## src/rtl/jtag_pkg.sv

```systemverilog
// Shared TAP definitions: state encoding (IEEE 1149.1 Table 6-3 codes),
// default instruction opcodes and IR length.
package jtag_pkg;

    localparam int         IR_WIDTH_DEF  = 4;
    localparam logic [3:0] OP_EXTEST_DEF = 4'h0;
    localparam logic [3:0] OP_SAMPLE_DEF = 4'h1;
    localparam logic [3:0] OP_BYPASS_DEF = 4'hF;

    typedef enum logic [3:0] {
        EXIT2_DR  = 4'h0,
        EXIT1_DR  = 4'h1,
        SHIFT_DR  = 4'h2,
        PAUSE_DR  = 4'h3,
        SEL_IR    = 4'h4,
        UPDATE_DR = 4'h5,
        CAP_DR    = 4'h6,
        SEL_DR    = 4'h7,
        EXIT2_IR  = 4'h8,
        EXIT1_IR  = 4'h9,
        SHIFT_IR  = 4'hA,
        PAUSE_IR  = 4'hB,
        RTI       = 4'hC,
        UPDATE_IR = 4'hD,
        CAP_IR    = 4'hE,
        TLR       = 4'hF
    } tap_state_t;

endpackage

```

## src/rtl/jtag_ir.sv

```systemverilog
// Instruction register: capture/shift stage plus the applied (active) copy.
// The active copy falls back to BYPASS on reset or whenever the TAP enters TLR.
module jtag_ir
    import jtag_pkg::*;
#(
    parameter int                  IR_WIDTH  = IR_WIDTH_DEF,
    parameter logic [IR_WIDTH-1:0] OP_BYPASS = '1
) (
    input  logic                i_tck,
    input  logic                i_reset,
    input  logic                i_capture,
    input  logic                i_shift,
    input  logic                i_update,
    input  logic                i_force_bypass,
    input  logic                i_tdi,
    output logic                o_ir_lsb,
    output logic [IR_WIDTH-1:0] o_ir_active
);

    logic [IR_WIDTH-1:0] r_ir_shift;
    logic [IR_WIDTH-1:0] r_ir_active;

    always_ff @(posedge i_tck) begin
        if (i_reset) begin
            r_ir_shift <= '0;
        end else if (i_capture) begin
            r_ir_shift <= {{(IR_WIDTH-1){1'b0}}, 1'b1};
        end else if (i_shift) begin
            r_ir_shift <= {i_tdi, r_ir_shift[IR_WIDTH-1:1]};
        end
    end

    always_ff @(posedge i_tck) begin
        if (i_reset || i_force_bypass) begin
            r_ir_active <= OP_BYPASS;
        end else if (i_update) begin
            r_ir_active <= r_ir_shift;
        end
    end

    assign o_ir_lsb    = r_ir_shift[0];
    assign o_ir_active = r_ir_active;

endmodule

```

## src/rtl/jtag_tap_controller.sv

```systemverilog
// IEEE 1149.1 TAP controller: 16-state FSM, IR, bypass register, BSR strobe
// decode and TDO mux, sitting between the board TAP pins and the BSR chain.
module jtag_tap_controller
    import jtag_pkg::*;
#(
    parameter int                  IR_WIDTH  = IR_WIDTH_DEF,
    parameter logic [IR_WIDTH-1:0] OP_EXTEST = IR_WIDTH'(OP_EXTEST_DEF),
    parameter logic [IR_WIDTH-1:0] OP_SAMPLE = IR_WIDTH'(OP_SAMPLE_DEF),
    parameter logic [IR_WIDTH-1:0] OP_BYPASS = '1
) (
    input  logic                TCK,
    input  logic                Reset,
    input  logic                TMS,
    input  logic                TDI,
    input  logic                bsr_tdo,
    output logic                bsr_tdi,
    output logic                ShiftDR,
    output logic                ClockDR,
    output logic                UpdateDR,
    output logic                Mode,
    output logic                TDO,
    output logic                tdo_en,
    output logic [IR_WIDTH-1:0] ir_active,
    output logic [3:0]          tap_state
);

    // state            | meaning
    // TLR / RTI        | test-logic-reset / run-test-idle
    // SEL_DR / SEL_IR  | choose DR or IR scan branch
    // CAP_DR / CAP_IR  | parallel capture into the selected register
    // SHIFT_DR/SHIFT_IR| serial shift TDI -> TDO
    // EXIT1_x / EXIT2_x| leave shift or pause
    // PAUSE_x          | hold contents, no shifting
    // UPDATE_x         | apply shifted value

    tap_state_t r_state;
    tap_state_t w_state_nxt;
    logic       r_bypass;
    logic       w_bsr_sel;
    logic       w_ir_lsb;

    always_ff @(posedge TCK) begin
        if (Reset) begin
            r_state <= TLR;
        end else begin
            r_state <= w_state_nxt;
        end
    end

    always_comb begin
        w_state_nxt = r_state;
        case (r_state)
            TLR:       w_state_nxt = TMS ? TLR       : RTI;
            RTI:       w_state_nxt = TMS ? SEL_DR    : RTI;
            SEL_DR:    w_state_nxt = TMS ? SEL_IR    : CAP_DR;
            CAP_DR:    w_state_nxt = TMS ? EXIT1_DR  : SHIFT_DR;
            SHIFT_DR:  w_state_nxt = TMS ? EXIT1_DR  : SHIFT_DR;
            EXIT1_DR:  w_state_nxt = TMS ? UPDATE_DR : PAUSE_DR;
            PAUSE_DR:  w_state_nxt = TMS ? EXIT2_DR  : PAUSE_DR;
            EXIT2_DR:  w_state_nxt = TMS ? UPDATE_DR : SHIFT_DR;
            UPDATE_DR: w_state_nxt = TMS ? SEL_DR    : RTI;
            SEL_IR:    w_state_nxt = TMS ? TLR       : CAP_IR;
            CAP_IR:    w_state_nxt = TMS ? EXIT1_IR  : SHIFT_IR;
            SHIFT_IR:  w_state_nxt = TMS ? EXIT1_IR  : SHIFT_IR;
            EXIT1_IR:  w_state_nxt = TMS ? UPDATE_IR : PAUSE_IR;
            PAUSE_IR:  w_state_nxt = TMS ? EXIT2_IR  : PAUSE_IR;
            EXIT2_IR:  w_state_nxt = TMS ? UPDATE_IR : SHIFT_IR;
            UPDATE_IR: w_state_nxt = TMS ? SEL_DR    : RTI;
            default:   w_state_nxt = TLR;
        endcase

        // Strobes and TDO come only from registered state, so they never glitch on TMS.
        ShiftDR  = w_bsr_sel && (r_state == SHIFT_DR);
        ClockDR  = w_bsr_sel && ((r_state == CAP_DR) || (r_state == SHIFT_DR));
        UpdateDR = w_bsr_sel && (r_state == UPDATE_DR);
        tdo_en   = (r_state == SHIFT_DR) || (r_state == SHIFT_IR);
        TDO      = 1'b0;
        if (r_state == SHIFT_IR) begin
            TDO = w_ir_lsb;
        end else if (r_state == SHIFT_DR) begin
            TDO = w_bsr_sel ? bsr_tdo : r_bypass;
        end
    end

    always_ff @(posedge TCK) begin
        if (Reset || (r_state == CAP_DR)) begin
            r_bypass <= 1'b0;
        end else if (r_state == SHIFT_DR) begin
            r_bypass <= TDI;
        end
    end

    jtag_ir #(
        .IR_WIDTH  (IR_WIDTH),
        .OP_BYPASS (OP_BYPASS)
    ) u_ir (
        .i_tck          (TCK),
        .i_reset        (Reset),
        .i_capture      (r_state == CAP_IR),
        .i_shift        (r_state == SHIFT_IR),
        .i_update       (r_state == UPDATE_IR),
        .i_force_bypass (w_state_nxt == TLR),
        .i_tdi          (TDI),
        .o_ir_lsb       (w_ir_lsb),
        .o_ir_active    (ir_active)
    );

    assign w_bsr_sel = (ir_active == OP_EXTEST) || (ir_active == OP_SAMPLE);
    assign Mode      = (ir_active == OP_EXTEST);
    assign bsr_tdi   = TDI;
    assign tap_state = r_state;

endmodule

```

## config.mk

```make
export PLATFORM = asap7
export DESIGN_NAME = jtag_tap_controller
export DESIGN_NICKNAME = d
export VERILOG_FILES = /design/src/rtl/jtag_pkg.sv /design/src/rtl/jtag_ir.sv /design/src/rtl/jtag_tap_controller.sv
export SDC_FILE = /design/constraint.sdc
export NUM_CORES = 1
export LEC_CHECK = 0
export ABC_AREA = 1
export BUFFER_PORTS_ARGS = -buffer_cell BUFx2_ASAP7_75t_R
export CORE_ASPECT_RATIO = 0.5
export CORE_UTILIZATION = 25
export CORNER = WC
export CTS_BUF_LIST = BUFx4_ASAP7_75t_R
export DETAILED_ROUTE_END_ITERATION = 10
export SLEW_MARGIN = 20
export SYNTH_ARGS = -nofsm -noshare
export SYNTH_HDL_FRONTEND = slang
export SYNTH_SLANG_ARGS = --single-unit
```

## constraint.sdc

```tcl
# times in ps, capacitances in fF
create_clock -name TCK -period 380 [get_ports TCK]
set_clock_uncertainty 15 [all_clocks]
set_input_delay 57 -clock TCK [delete_from_list [all_inputs] [get_ports TCK]]
set_output_delay 57 -clock TCK [all_outputs]
set_load 0.5 [all_outputs]
```

Yosys cells after proc, flatten, opt, wreduce, memory -nomap -nowiden. Index checks and enable logic that the tools add are counted.

Register bits: 13.

Equal/unequal tests: 17. Muxes and demuxes: 18. Reduce and logical (&&, ||, !) cells: 15.

Operators by type and width (count): case mux 4 bit (12 select lines) (1); == test 4 bit (second input constant) (9); == test 4 x 3 -> 1 bit (second input constant) (4); 2-to-1 mux 2 bit (6); 2-to-1 mux 3 bit (4); == test 4 x 1 -> 1 bit (second input constant) (2); == test 4 x 2 -> 1 bit (second input constant) (2); logical NOT 4 bit (2); 2-to-1 mux 1 bit (6); OR reduction 2 bit (3); logical OR 1 bit (5); 2-to-1 mux 4 bit (1); logical AND 1 bit (3); OR reduction 3 bit (1); nonzero test 2 bit (1).

Longest topological paths before layout. Gate-level depths: netlist (run 1).

Depth after elaboration: 5. Mapped depth: 8. Mapped depth without buffers: 7.

Hierarchy. Synthesis (run 1) repeated with hierarchy kept, for this count alone.

Cell total of the unflattened synthesis: 114. Area total of the unflattened synthesis: 14.463 µm².

By module, submodules not included: jtag_tap_controller (times used 1, cells each 70, area an instance 8.150 µm²); jtag_ir (times used 1, cells each 44, area an instance 6.313 µm²).

Least setup slack after synthesis (run 1). Ideal clock, no wire load.

Path type: register to output. Start point: register r_state[1], in the netlist tap_state[1]. End point: output port TDO. Arrival time: 310.9 ps. Required time: 308.0 ps. Path slack: -2.9 ps. Stages on the path, launching flop included: 8. Buffers on the path: 1. Cells stage by stage: DFFHQNx1 INVx4 NAND2x2 NOR2x2 NAND2x2 INVx3 AO32x1 BUFx2.

Longest elaborated chain between the ends: 3. Elaborated cells between the ends (all ways): 4. Classes of those cells: eq/ne: 2; mux: 2.

RTL lines: start, declared (line jtag_tap_controller.sv:36) `tap_state_t r_state;`; start signal, assigned (line jtag_tap_controller.sv:46) `r_state <= w_state_nxt;`; == test 4 x 2 -> 1 bit (line jtag_tap_controller.sv:80) `end else if (r_state == SHIFT_DR) begin`; 2-to-1 mux 1 bit (line jtag_tap_controller.sv:80); 2-to-1 mux 1 bit * (line jtag_tap_controller.sv:78) `if (r_state == SHIFT_IR) begin`; end, declared (line jtag_tap_controller.sv:21) `output logic TDO,`.

Every way passes the cells marked *; elsewhere a longest branch is shown, timed or not.

Worst setup path in the final report (run 1). Ends and elaborated chain as after synthesis.

==> results of run 1 <==
## power groups by stage
stage	registers (mW)	logic, mW	clock network (mW)
2_1_floorplan	0.0472	0.0359	0
3_3_place_gp	0.0469	0.0478	0
3_5_place_dp	0.0470	0.0479	0
4_1_cts	0.0450	0.0549	0.0254
5_1_grt	0.0453	0.0593	0.0269
6_report	0.0450	0.0565	0.0252
## metrics by stage
step	utilization, %	instance area [sq um]	instances
final	37.08	16.64	184
after global routing	37.08	16.64	184
after CTS	36.04	16.17	179
after detailed placement	32.40	14.54	161
after global placement	32.40	14.54	161
after floorplan	-	12.01	104
## logic make-up (layout without fill, tap and decap cells)
kind of cell,Yosys count,in the layout,synth area share (%)
simple gates,32,32,25.00
compound gates,32,32,29.61
flops,13,13,31.55
buf+inv,27,73,13.83
## how the worst min path moves through the flow
stage | start | endpoint | depth (start not counted)
final | Reset | u_ir.r_ir_shift[0] | 2
after detailed placement | u_ir.r_ir_shift[1] | u_ir.r_ir_shift[1] | 1
after global placement | u_ir.r_ir_shift[1] | u_ir.r_ir_shift[1] | 1
after floorplan | Reset | u_ir.r_ir_shift[0] | 1
after CTS | Reset | u_ir.r_ir_shift[0] | 2
after global routing | Reset | u_ir.r_ir_shift[0] | 2
## worst max-delay path: cells and delay by family (launching register included)
family                 cells  cell delay, ps
AO/OA/AOI/OAI              1              44
buffers and inverters      3              60
flip-flops                 1              97
AND/OR/NAND/NOR            3              76
## cell type report
cell class | count | area (sq um)
Fill cell | 229 | 28.23
Multi-Input combinational cell | 64 | 6.736
Sequential cell | 13 | 3.791
Timing Repair Buffer | 48 | 3.616
Inverter | 21 | 1.094
Tap cell | 34 | 0.9914
Clock buffer | 4 | 0.4082
## what timing repair did
item	in CTS	in global routing
gates resized for setup	7	4
pin swaps	5	2
setup buffers	14	5
endpoints found under the setup margin	4	12
## per-layer routing
metal  global-route usage, %  share of wire (%)  up-vias  wire, um
M3                     7.742                 50       36       128
M1                         -                  -      422         -
M2                     8.671                 39      519       100
M4                    0.6484                4.3       22        11
M7                         0                  0        -         0
M6                         0                  0        0         0
M5                     2.528                5.9        0        15
## cells in the final DEF, fill, tap and decap left out, drive strengths merged
cell / count
AND3: 4
AO32: 1
AND5: 1
OAI21: 9
AOI211: 1
AOI221: 1
AND2: 4
OR3: 1
NAND2: 13
AOI21: 8
AO21: 11
NOR2: 9
OA211: 1
DFFHQN: 13
BUF: 52
INV: 21
## registers in the layout, summed over array words and instances (netlist names)
name	count
tap_state	4
u_ir.o_ir_active	4
u_ir.r_ir_shift	4
r_bypass	1
==> flow_summary.toml, run 1 <==
[run_status]
status = "finished, violations left"
violations = "negative setup slack"

[worst_setup_path]
critPathArrivalTime_ps = 348
slowest_delay_ps = 97
cp-startpoint = "tap_state[1]"
rr_startpoint = "tap_state[1]"
critical_path_required_ps = 308
ff2ff_path_depth = 10
cp_slowest_cell = "DFFHQNx1"
r2r_slack_ps = -9
path_common_cell = "NAND2x2"
path_class = "reg -> out"
critPathCaptureType = "output pin"
start_kind = "flip-flop"
worstPathCellList = "INVx4 -> NAND2x2 -> NOR2x2 -> NAND2x2 -> INVx3 -> AO32x1 -> BUFx3"
r2r_end = "u_ir.o_ir_active[1]"
worst-path-max-fanout = 4
endpoint = "TDO"

[clock_network]
tritoncts = "done"
clk_pin_slew_ps = 27
cts.sinks = 13
clockRootBuffer = "BUFx4"
hold_buffers = 0
insertion_delay_ps = 70
h-tree-depth = 1
cts_buffer_depth = 2
cts_buffers = 3

[layout]
syn2layout_area_growth_pct = 38.47
finalNetCount = 156
drive_gt1_share_pct = 46.67
antenna_cells = 0

[placement]
detailedPlace.worstSlack_ps = 7.826
place.gp.congestion = 0.5026
numPortBuffers = 19
place_hpwl_um = 193.6

[run]
max-cap-violations = 0

[sta]
hold_violations = 0
rsz0062_at_grt = "true"
fmax_mhz = 2379
setup_viol = 10
worstMarginPinSlew_ps = 92.27
tns_ps = -164.3
timing.hold.ws_ps = 2.435
drv_slew = 0
relSlewSlack_pct = 71.17
post-route-min-period_ps = 420.4
worst_slack_ps = -40.43
finalCritPeriodShare_pct = 110.6

[power_and_ir_drop]
seqPwrFrac_pct = 35.6
ir_worst_vdd_mv = 2.132
switchingPower_uw = 44.77
clkPwrFrac_pct = 19.9
p_leak_nw = 218.9
comb_power_share_pct = 44.6
intPower_uw = 81.69
power_uw = 126.7
power-per-cell-area_nw_per_um2 = 7615
switching_share_pct = 35.34

[floorplanning]
core_area_sq_um = 44.86
die_x_um = 11.80
rows = 17
die_y_um = 6.902
pin_count = 20
start_util_pct = 26.78
dieArea_sq_um = 81.46

[yosys]
synthMostInstantiatedCell = "INVx1"
syn_nets = 109
synthArstFlopShare_pct = 0
synth_area_sq_um = 12.01
ys_types = 22
synth_top_area_share_pct = 31.55
synth-warning-count = 1
netlist_instances = 104
ys.flop_type = "DFFHQNx1"
synth_area_leaders = "DFFHQNx1 32%, OAI21x1 8.7%, AO21x1 8.0%, NAND2x1 8.0%, AOI21x1 7.8%"
ys_seq_elements = 13
ys_top_cells_by_count = "15 x INVx1, 13 x DFFHQNx1, 11 x AO21x1, 11 x NAND2x1, 9 x OAI21x1"
synth_top_cell_by_area = "DFFHQNx1"
ys_seq_area_share_pct = 31.55
syn_area_per_cell_sq_um = 0.1155

[global_route]
grt_pass1_wl_um = 410
grt_pass1_vias = 942
grt_max_degree = 8
grt.total_usage_pct = 4.005
gr-total-overflow = 0

[worst_hold_path]
hold_path.class = "in -> reg"

[drt]
remaining_drc_errors = 0
drtIter0Drc = 29
vias = 999
avgRoutedWirePerCell_um = 1.391
postRouteAntennaNets = 0
vias_per_cell = 5.429
drt-total-wl_um = 256
first_pass_iters = 2
(Power assumes the default switching activity.)
==> inputs of run 2 (changes only) <==
--- a/config.mk
+++ b/config.mk
@@ -12,6 +12,7 @@
 export CORNER = WC
 export CTS_BUF_LIST = BUFx4_ASAP7_75t_R
 export DETAILED_ROUTE_END_ITERATION = 10
+export PLACE_DENSITY_LB_ADDON = 0.08
 export SLEW_MARGIN = 20
 export SYNTH_ARGS = -nofsm -noshare
 export SYNTH_HDL_FRONTEND = slang
==> run 2 against run 1 <==
The run still ends with negative setup slack unresolved. Via count down 5.0%. Sequential power hardly changed. Non-clock buffer count down 9. Die area unchanged. Routed wire length grew 1.2%. Fmax grew 1.4%. Design area down 4.1%. Utilization is 1.5 points lower. Combinational power down 6.4%. Largest cell class unchanged.
==> flow_summary.toml, run 2 (synthesis results as in run 1) <==
[floorplanning]
die_x_um = 11.80
die_y_um = 6.902
start_util_pct = 26.78
core_area_sq_um = 44.86
pin_count = 20
rows = 17
dieArea_sq_um = 81.46

[worst_setup_path]
start_kind = "flip-flop"
path_common_cell = "NAND2x2"
path_class = "reg -> out"
critPathArrivalTime_ps = 343
worstPathCellList = "INVx4 -> NAND2x2 -> NOR2x2 -> NAND2x2 -> INVx3 -> AO32x1 -> BUFx3"
r2r_end = "u_ir.o_ir_active[3]"
cp_slowest_cell = "DFFHQNx1"
r2r_slack_ps = 4
critPathCaptureType = "output pin"
rr_startpoint = "tap_state[1]"
slowest_delay_ps = 97
ff2ff_path_depth = 8
worst-path-max-fanout = 2
critical_path_required_ps = 308

[placement]
numPortBuffers = 19
place_hpwl_um = 206
detailedPlace.worstSlack_ps = 5.886
place_area_sq_um = 14.26
place.gp.congestion = 0.5129

[clock_network]
clockRootBuffer = "BUFx4"
hold_buffers = 0
cts.sinks = 13
cts_buffer_depth = 2
tritoncts = "done"
h-tree-depth = 1
cts_buffers = 3
insertion_delay_ps = 70
clk_pin_slew_ps = 26

[drt]
vias_per_cell = 5.423
postRouteAntennaNets = 0
avgRoutedWirePerCell_um = 1.480
vias = 949
first_pass_iters = 3
remaining_drc_errors = 0
drt-total-wl_um = 259
drtIter0Drc = 4

[sta]
worstMarginPinSlew_ps = 88.42
hold_violations = 0
fmax_mhz = 2412
tns_ps = -89.36
post-route-min-period_ps = 414.6
setup_viol = 4
worst_slack_ps = -34.62
timing.hold.ws_ps = 3.030
relSlewSlack_pct = 72.37
drv_slew = 0
finalCritPeriodShare_pct = 109.1
rsz0062_at_grt = "true"

[run_status]
violations = "negative setup slack"
status = "finished, violations left"

[layout]
finalNetCount = 147
fillerInstances = 242
drive_gt1_share_pct = 42.55
antenna_cells = 0
multi_input_area_sq_um = 6.634
layout_common_cells = "33 x BUFx2, 14 x INVx1, 13 x DFFHQNx1, 11 x NAND2x1, 11 x AO21x1"
syn2layout_area_growth_pct = 32.77
seq_area_sq_um = 3.791
mostFrequentLayoutCell = "BUFx2"
fin_area_sq_um = 15.95

[worst_hold_path]
hp-start = "Reset"
hold_end = "u_ir.r_ir_shift[0]"
hold_path.class = "in -> reg"
hold-path-cell-count = 2

[global_route]
grt_max_degree = 10
gr-total-overflow = 0
grt.total_usage_pct = 4.155
grt_pass1_vias = 928
grt_pass1_wl_um = 424

[power_and_ir_drop]
ir_worst_vdd_mv = 2.118
power-per-cell-area_nw_per_um2 = 7543
power_uw = 120.3
p_leak_nw = 208.8

[run]
max-cap-violations = 0
## run 2: changes by cell type in the layout (fill, tap and decap cells not counted), sizes merged
cell and change:
BUF -10, INV +1
## run 2: worst max path at each step
stage	from	endpoint	cells after the start
after floorplan	tap_state[1]	TDO	7
after global placement	tap_state[0]	TDO	6
after detailed placement	tap_state[0]	TDO	6
after CTS	tap_state[1]	TDO	6
after global routing	tap_state[1]	TDO	7
final	tap_state[1]	TDO	7
## run 2: report_power, final
| group | leakage (nW) | switching [mW] | internal (mW) |
|---|---|---|---|
| logic | 164 | 0.0296 | 0.0232 |
| clock network | 5.66 | 0.0108 | 0.0116 |
| registers | 39.6 | 0.00354 | 0.0413 |
| total | 209 | 0.0439 | 0.0762 |
## run 2: critical path: cells and delay by family (launching register included)
family	cells	cell delay (ps)
compound gates	1	44
flops	1	97
simple gates	3	72
buf+inv	3	59
## run 2: layer usage
| layer | wire length [um] | vias up | track usage (%) | share of wire [%] |
|---|---|---|---|---|
| M5 | 16 | 0 | 1.961 | 6.2 |
| M2 | 117 | 492 | 9.670 | 45 |
| M4 | 14 | 19 | 1.845 | 5.4 |
| M3 | 111 | 34 | 7.053 | 43 |
| M7 | 0 | - | 0 | 0 |
| M1 | - | 404 | - | - |
| M6 | 0 | 0 | 0 | 0 |
## run 2: layout make-up
| type | count | share of cell area, % |
|---|---|---|
| Multi-Input combinational cell | 64 | 41.59 |
| Sequential cell | 13 | 23.77 |
| Timing Repair Buffer | 39 | 19.10 |
| Inverter | 21 | 7.038 |
| Tap cell | 34 | 6.216 |
| Clock buffer | 3 | 1.920 |
| Clock inverter | 1 | 0.3656 |
## run 2: timing repair
action	in CTS	in global routing
resized for setup	3	8
pin swaps	2	3
setup buffers	11	3
endpoints found under the setup margin	4	9
hold endpoints to repair	0	0
## run 2: metrics by stage
step,std cells,utilization [%]
2_1_floorplan,104,-
3_3_place_gp,157,31.78
3_5_place_dp,157,31.78
4_1_cts,172,34.61
5_1_grt,175,35.55
6_report,175,35.55
==> inputs of run 3 (changes only) <==
--- a/config.mk
+++ b/config.mk
@@ -8,6 +8,7 @@
 export ABC_AREA = 1
 export BUFFER_PORTS_ARGS = -buffer_cell BUFx2_ASAP7_75t_R
 export CORE_ASPECT_RATIO = 0.5
+export CORE_MARGIN = 1.2
 export CORE_UTILIZATION = 25
 export CORNER = WC
 export CTS_BUF_LIST = BUFx4_ASAP7_75t_R
==> run 3 against run 2 <==
The flow still finishes with violations (negative setup slack). Sequential share of layout area down 1.5 points. Combinational power up 7.9%. Final cell count up 4.0%. Critical path depth unchanged. Hold slack better by 0.32 ps. Power up 3.7%. Design area up 6.7%. First-iteration DRC count rose to 4.0 times the previous value. Die area up 9.4%. Utilization up 2.6 points. Critical endpoint unchanged.
==> flow_summary.toml, run 3 (synthesis results as in run 1) <==
[drt]
dr_wl_m3_um = 115
m2Wirelength_um = 121
postRouteAntennaNets = 0
remaining_drc_errors = 0
vias_per_cell = 5.357
drt-total-wl_um = 267
drtIter0Drc = 16
vias = 975
m4_wirelength_um = 11
avgRoutedWirePerCell_um = 1.467
first_pass_iters = 2

[layout]
drive_gt1_share_pct = 47.30
fin_area_sq_um = 17.01
mostFrequentLayoutCell = "BUFx2"
antenna_cells = 0
fillerInstances = 250
layout_common_cells = "35 x BUFx2, 15 x INVx1, 13 x DFFHQNx1, 11 x AO21x1, 9 x OAI21x1"
fin_util_pct = 38.14
syn2layout_area_growth_pct = 41.63
instances_no_fill = 182
finalNetCount = 154

[worst_setup_path]
critical_path_required_ps = 308
cp_slowest_cell = "DFFHQNx1"
path_class = "reg -> out"
cp_top_family = "buffers and inverters"
worstPathCellList = "BUFx3 -> INVx4 -> NOR2x2 -> NAND2x2 -> INVx3 -> AO32x1 -> BUFx3"
critPathCaptureType = "output pin"
worst-path-max-fanout = 4
slowest_delay_ps = 88
cp_num_buf_inv = 4
critPathArrivalTime_ps = 346
start_kind = "flip-flop"
path_common_cell = "BUFx3"

[floorplanning]
start_util_pct = 26.93
die_x_um = 12.20
rows = 17
pin_count = 20
die_y_um = 7.302
core_area_sq_um = 44.61
dieArea_sq_um = 89.11

[clock_network]
insertion_delay_ps = 71
clk_pin_slew_ps = 27
h-tree-depth = 1
tritoncts = "done"
cts_buffer_depth = 2
cts_buffers = 3
clockRootBuffer = "BUFx4"
cts.sinks = 13

[run_status]
violations = "negative setup slack"
status = "finished, violations left"

[power_and_ir_drop]
switchingPower_uw = 45.49
switching_share_pct = 36.45
power_uw = 124.8
seqPwrFrac_pct = 36.0
ir_worst_vdd_mv = 1.646
clkPwrFrac_pct = 18.2
p_leak_nw = 231.8
comb_power_share_pct = 45.7
power-per-cell-area_nw_per_um2 = 7334
intPower_uw = 79.07

[placement]
place_area_sq_um = 14.48
dp_cells = 160
place.gp.congestion = 0.5495
numPortBuffers = 19
place_hpwl_um = 210.9
detailedPlace.worstSlack_ps = 5.151

[global_route]
grt.total_usage_pct = 3.907
grt_pass1_vias = 957
gr-total-overflow = 0
grt_max_degree = 10
grt_pass1_wl_um = 431

[sta]
relSlewSlack_pct = 71.38
finalCritPeriodShare_pct = 110.1
fmax_mhz = 2391
setup_viol = 9
rsz0062_at_grt = "true"
hold_violations = 0
timing.hold.ws_ps = 3.346
post-route-min-period_ps = 418.2
tns_ps = -213.5
worstMarginPinSlew_ps = 91.59
worst_slack_ps = -38.23
drv_slew = 0

[run]
max-cap-violations = 0

[worst_hold_path]
hold_path.class = "in -> reg"
run 3: cell count changes in the layout (fill, tap and decap cells not counted), sizes merged:
cell  delta
BUF      +7
run 3: final timing paths:
kind                                         start                  end  slack (ps)  depth (start not counted)
worst max-delay path                  tap_state[2]                  TDO         -38                          7
worst max register to register        tap_state[2]  u_ir.o_ir_active[3]         -26                         10
worst min-delay path                         Reset   u_ir.r_ir_shift[0]           3                          2
worst min register to register  u_ir.r_ir_shift[1]   u_ir.r_ir_shift[1]          72                          1
run 3: area by class of cell:
cell class | count | area, sq um | share of cell area [%]
multi-input combinational | 64 | 6.984 | 41.05
timing repair buffer | 46 | 3.805 | 22.36
sequential | 13 | 3.791 | 22.28
inverter | 21 | 1.079 | 6.341
tap | 34 | 0.9914 | 5.827
clock buffer | 3 | 0.3062 | 1.799
clock inverter | 1 | 0.05832 | 0.3428
run 3: repair_timing:
| item | 4_1_cts | 5_1_grt |
|---|---|---|
| hold buffers | 0 | 0 |
| resized for setup | 15 | 4 |
| pin swaps | 4 | 3 |
| setup buffers | 12 | 6 |
| setup endpoints to repair | 5 | 10 |
run 3: power by group through the flow:
stage               registers (mW)  clock network (mW)  logic (mW)
floorplan                   0.0472                   0      0.0359
global placement            0.0471                   0      0.0481
detailed placement          0.0470                   0      0.0479
CTS                         0.0451              0.0233      0.0561
global route                0.0454              0.0245      0.0608
finish                      0.0450              0.0228      0.0571
run 3: per-layer routing:
metal | track usage (%) | vias up | share of wire [%]
M1 | - | 418 | -
M2 | 8.412 | 504 | 45
M3 | 7.135 | 36 | 43
M4 | 1.519 | 17 | 4.1
M5 | 2.137 | 0 | 6.7
M6 | 0 | 0 | 0
M7 | 0 | - | 0
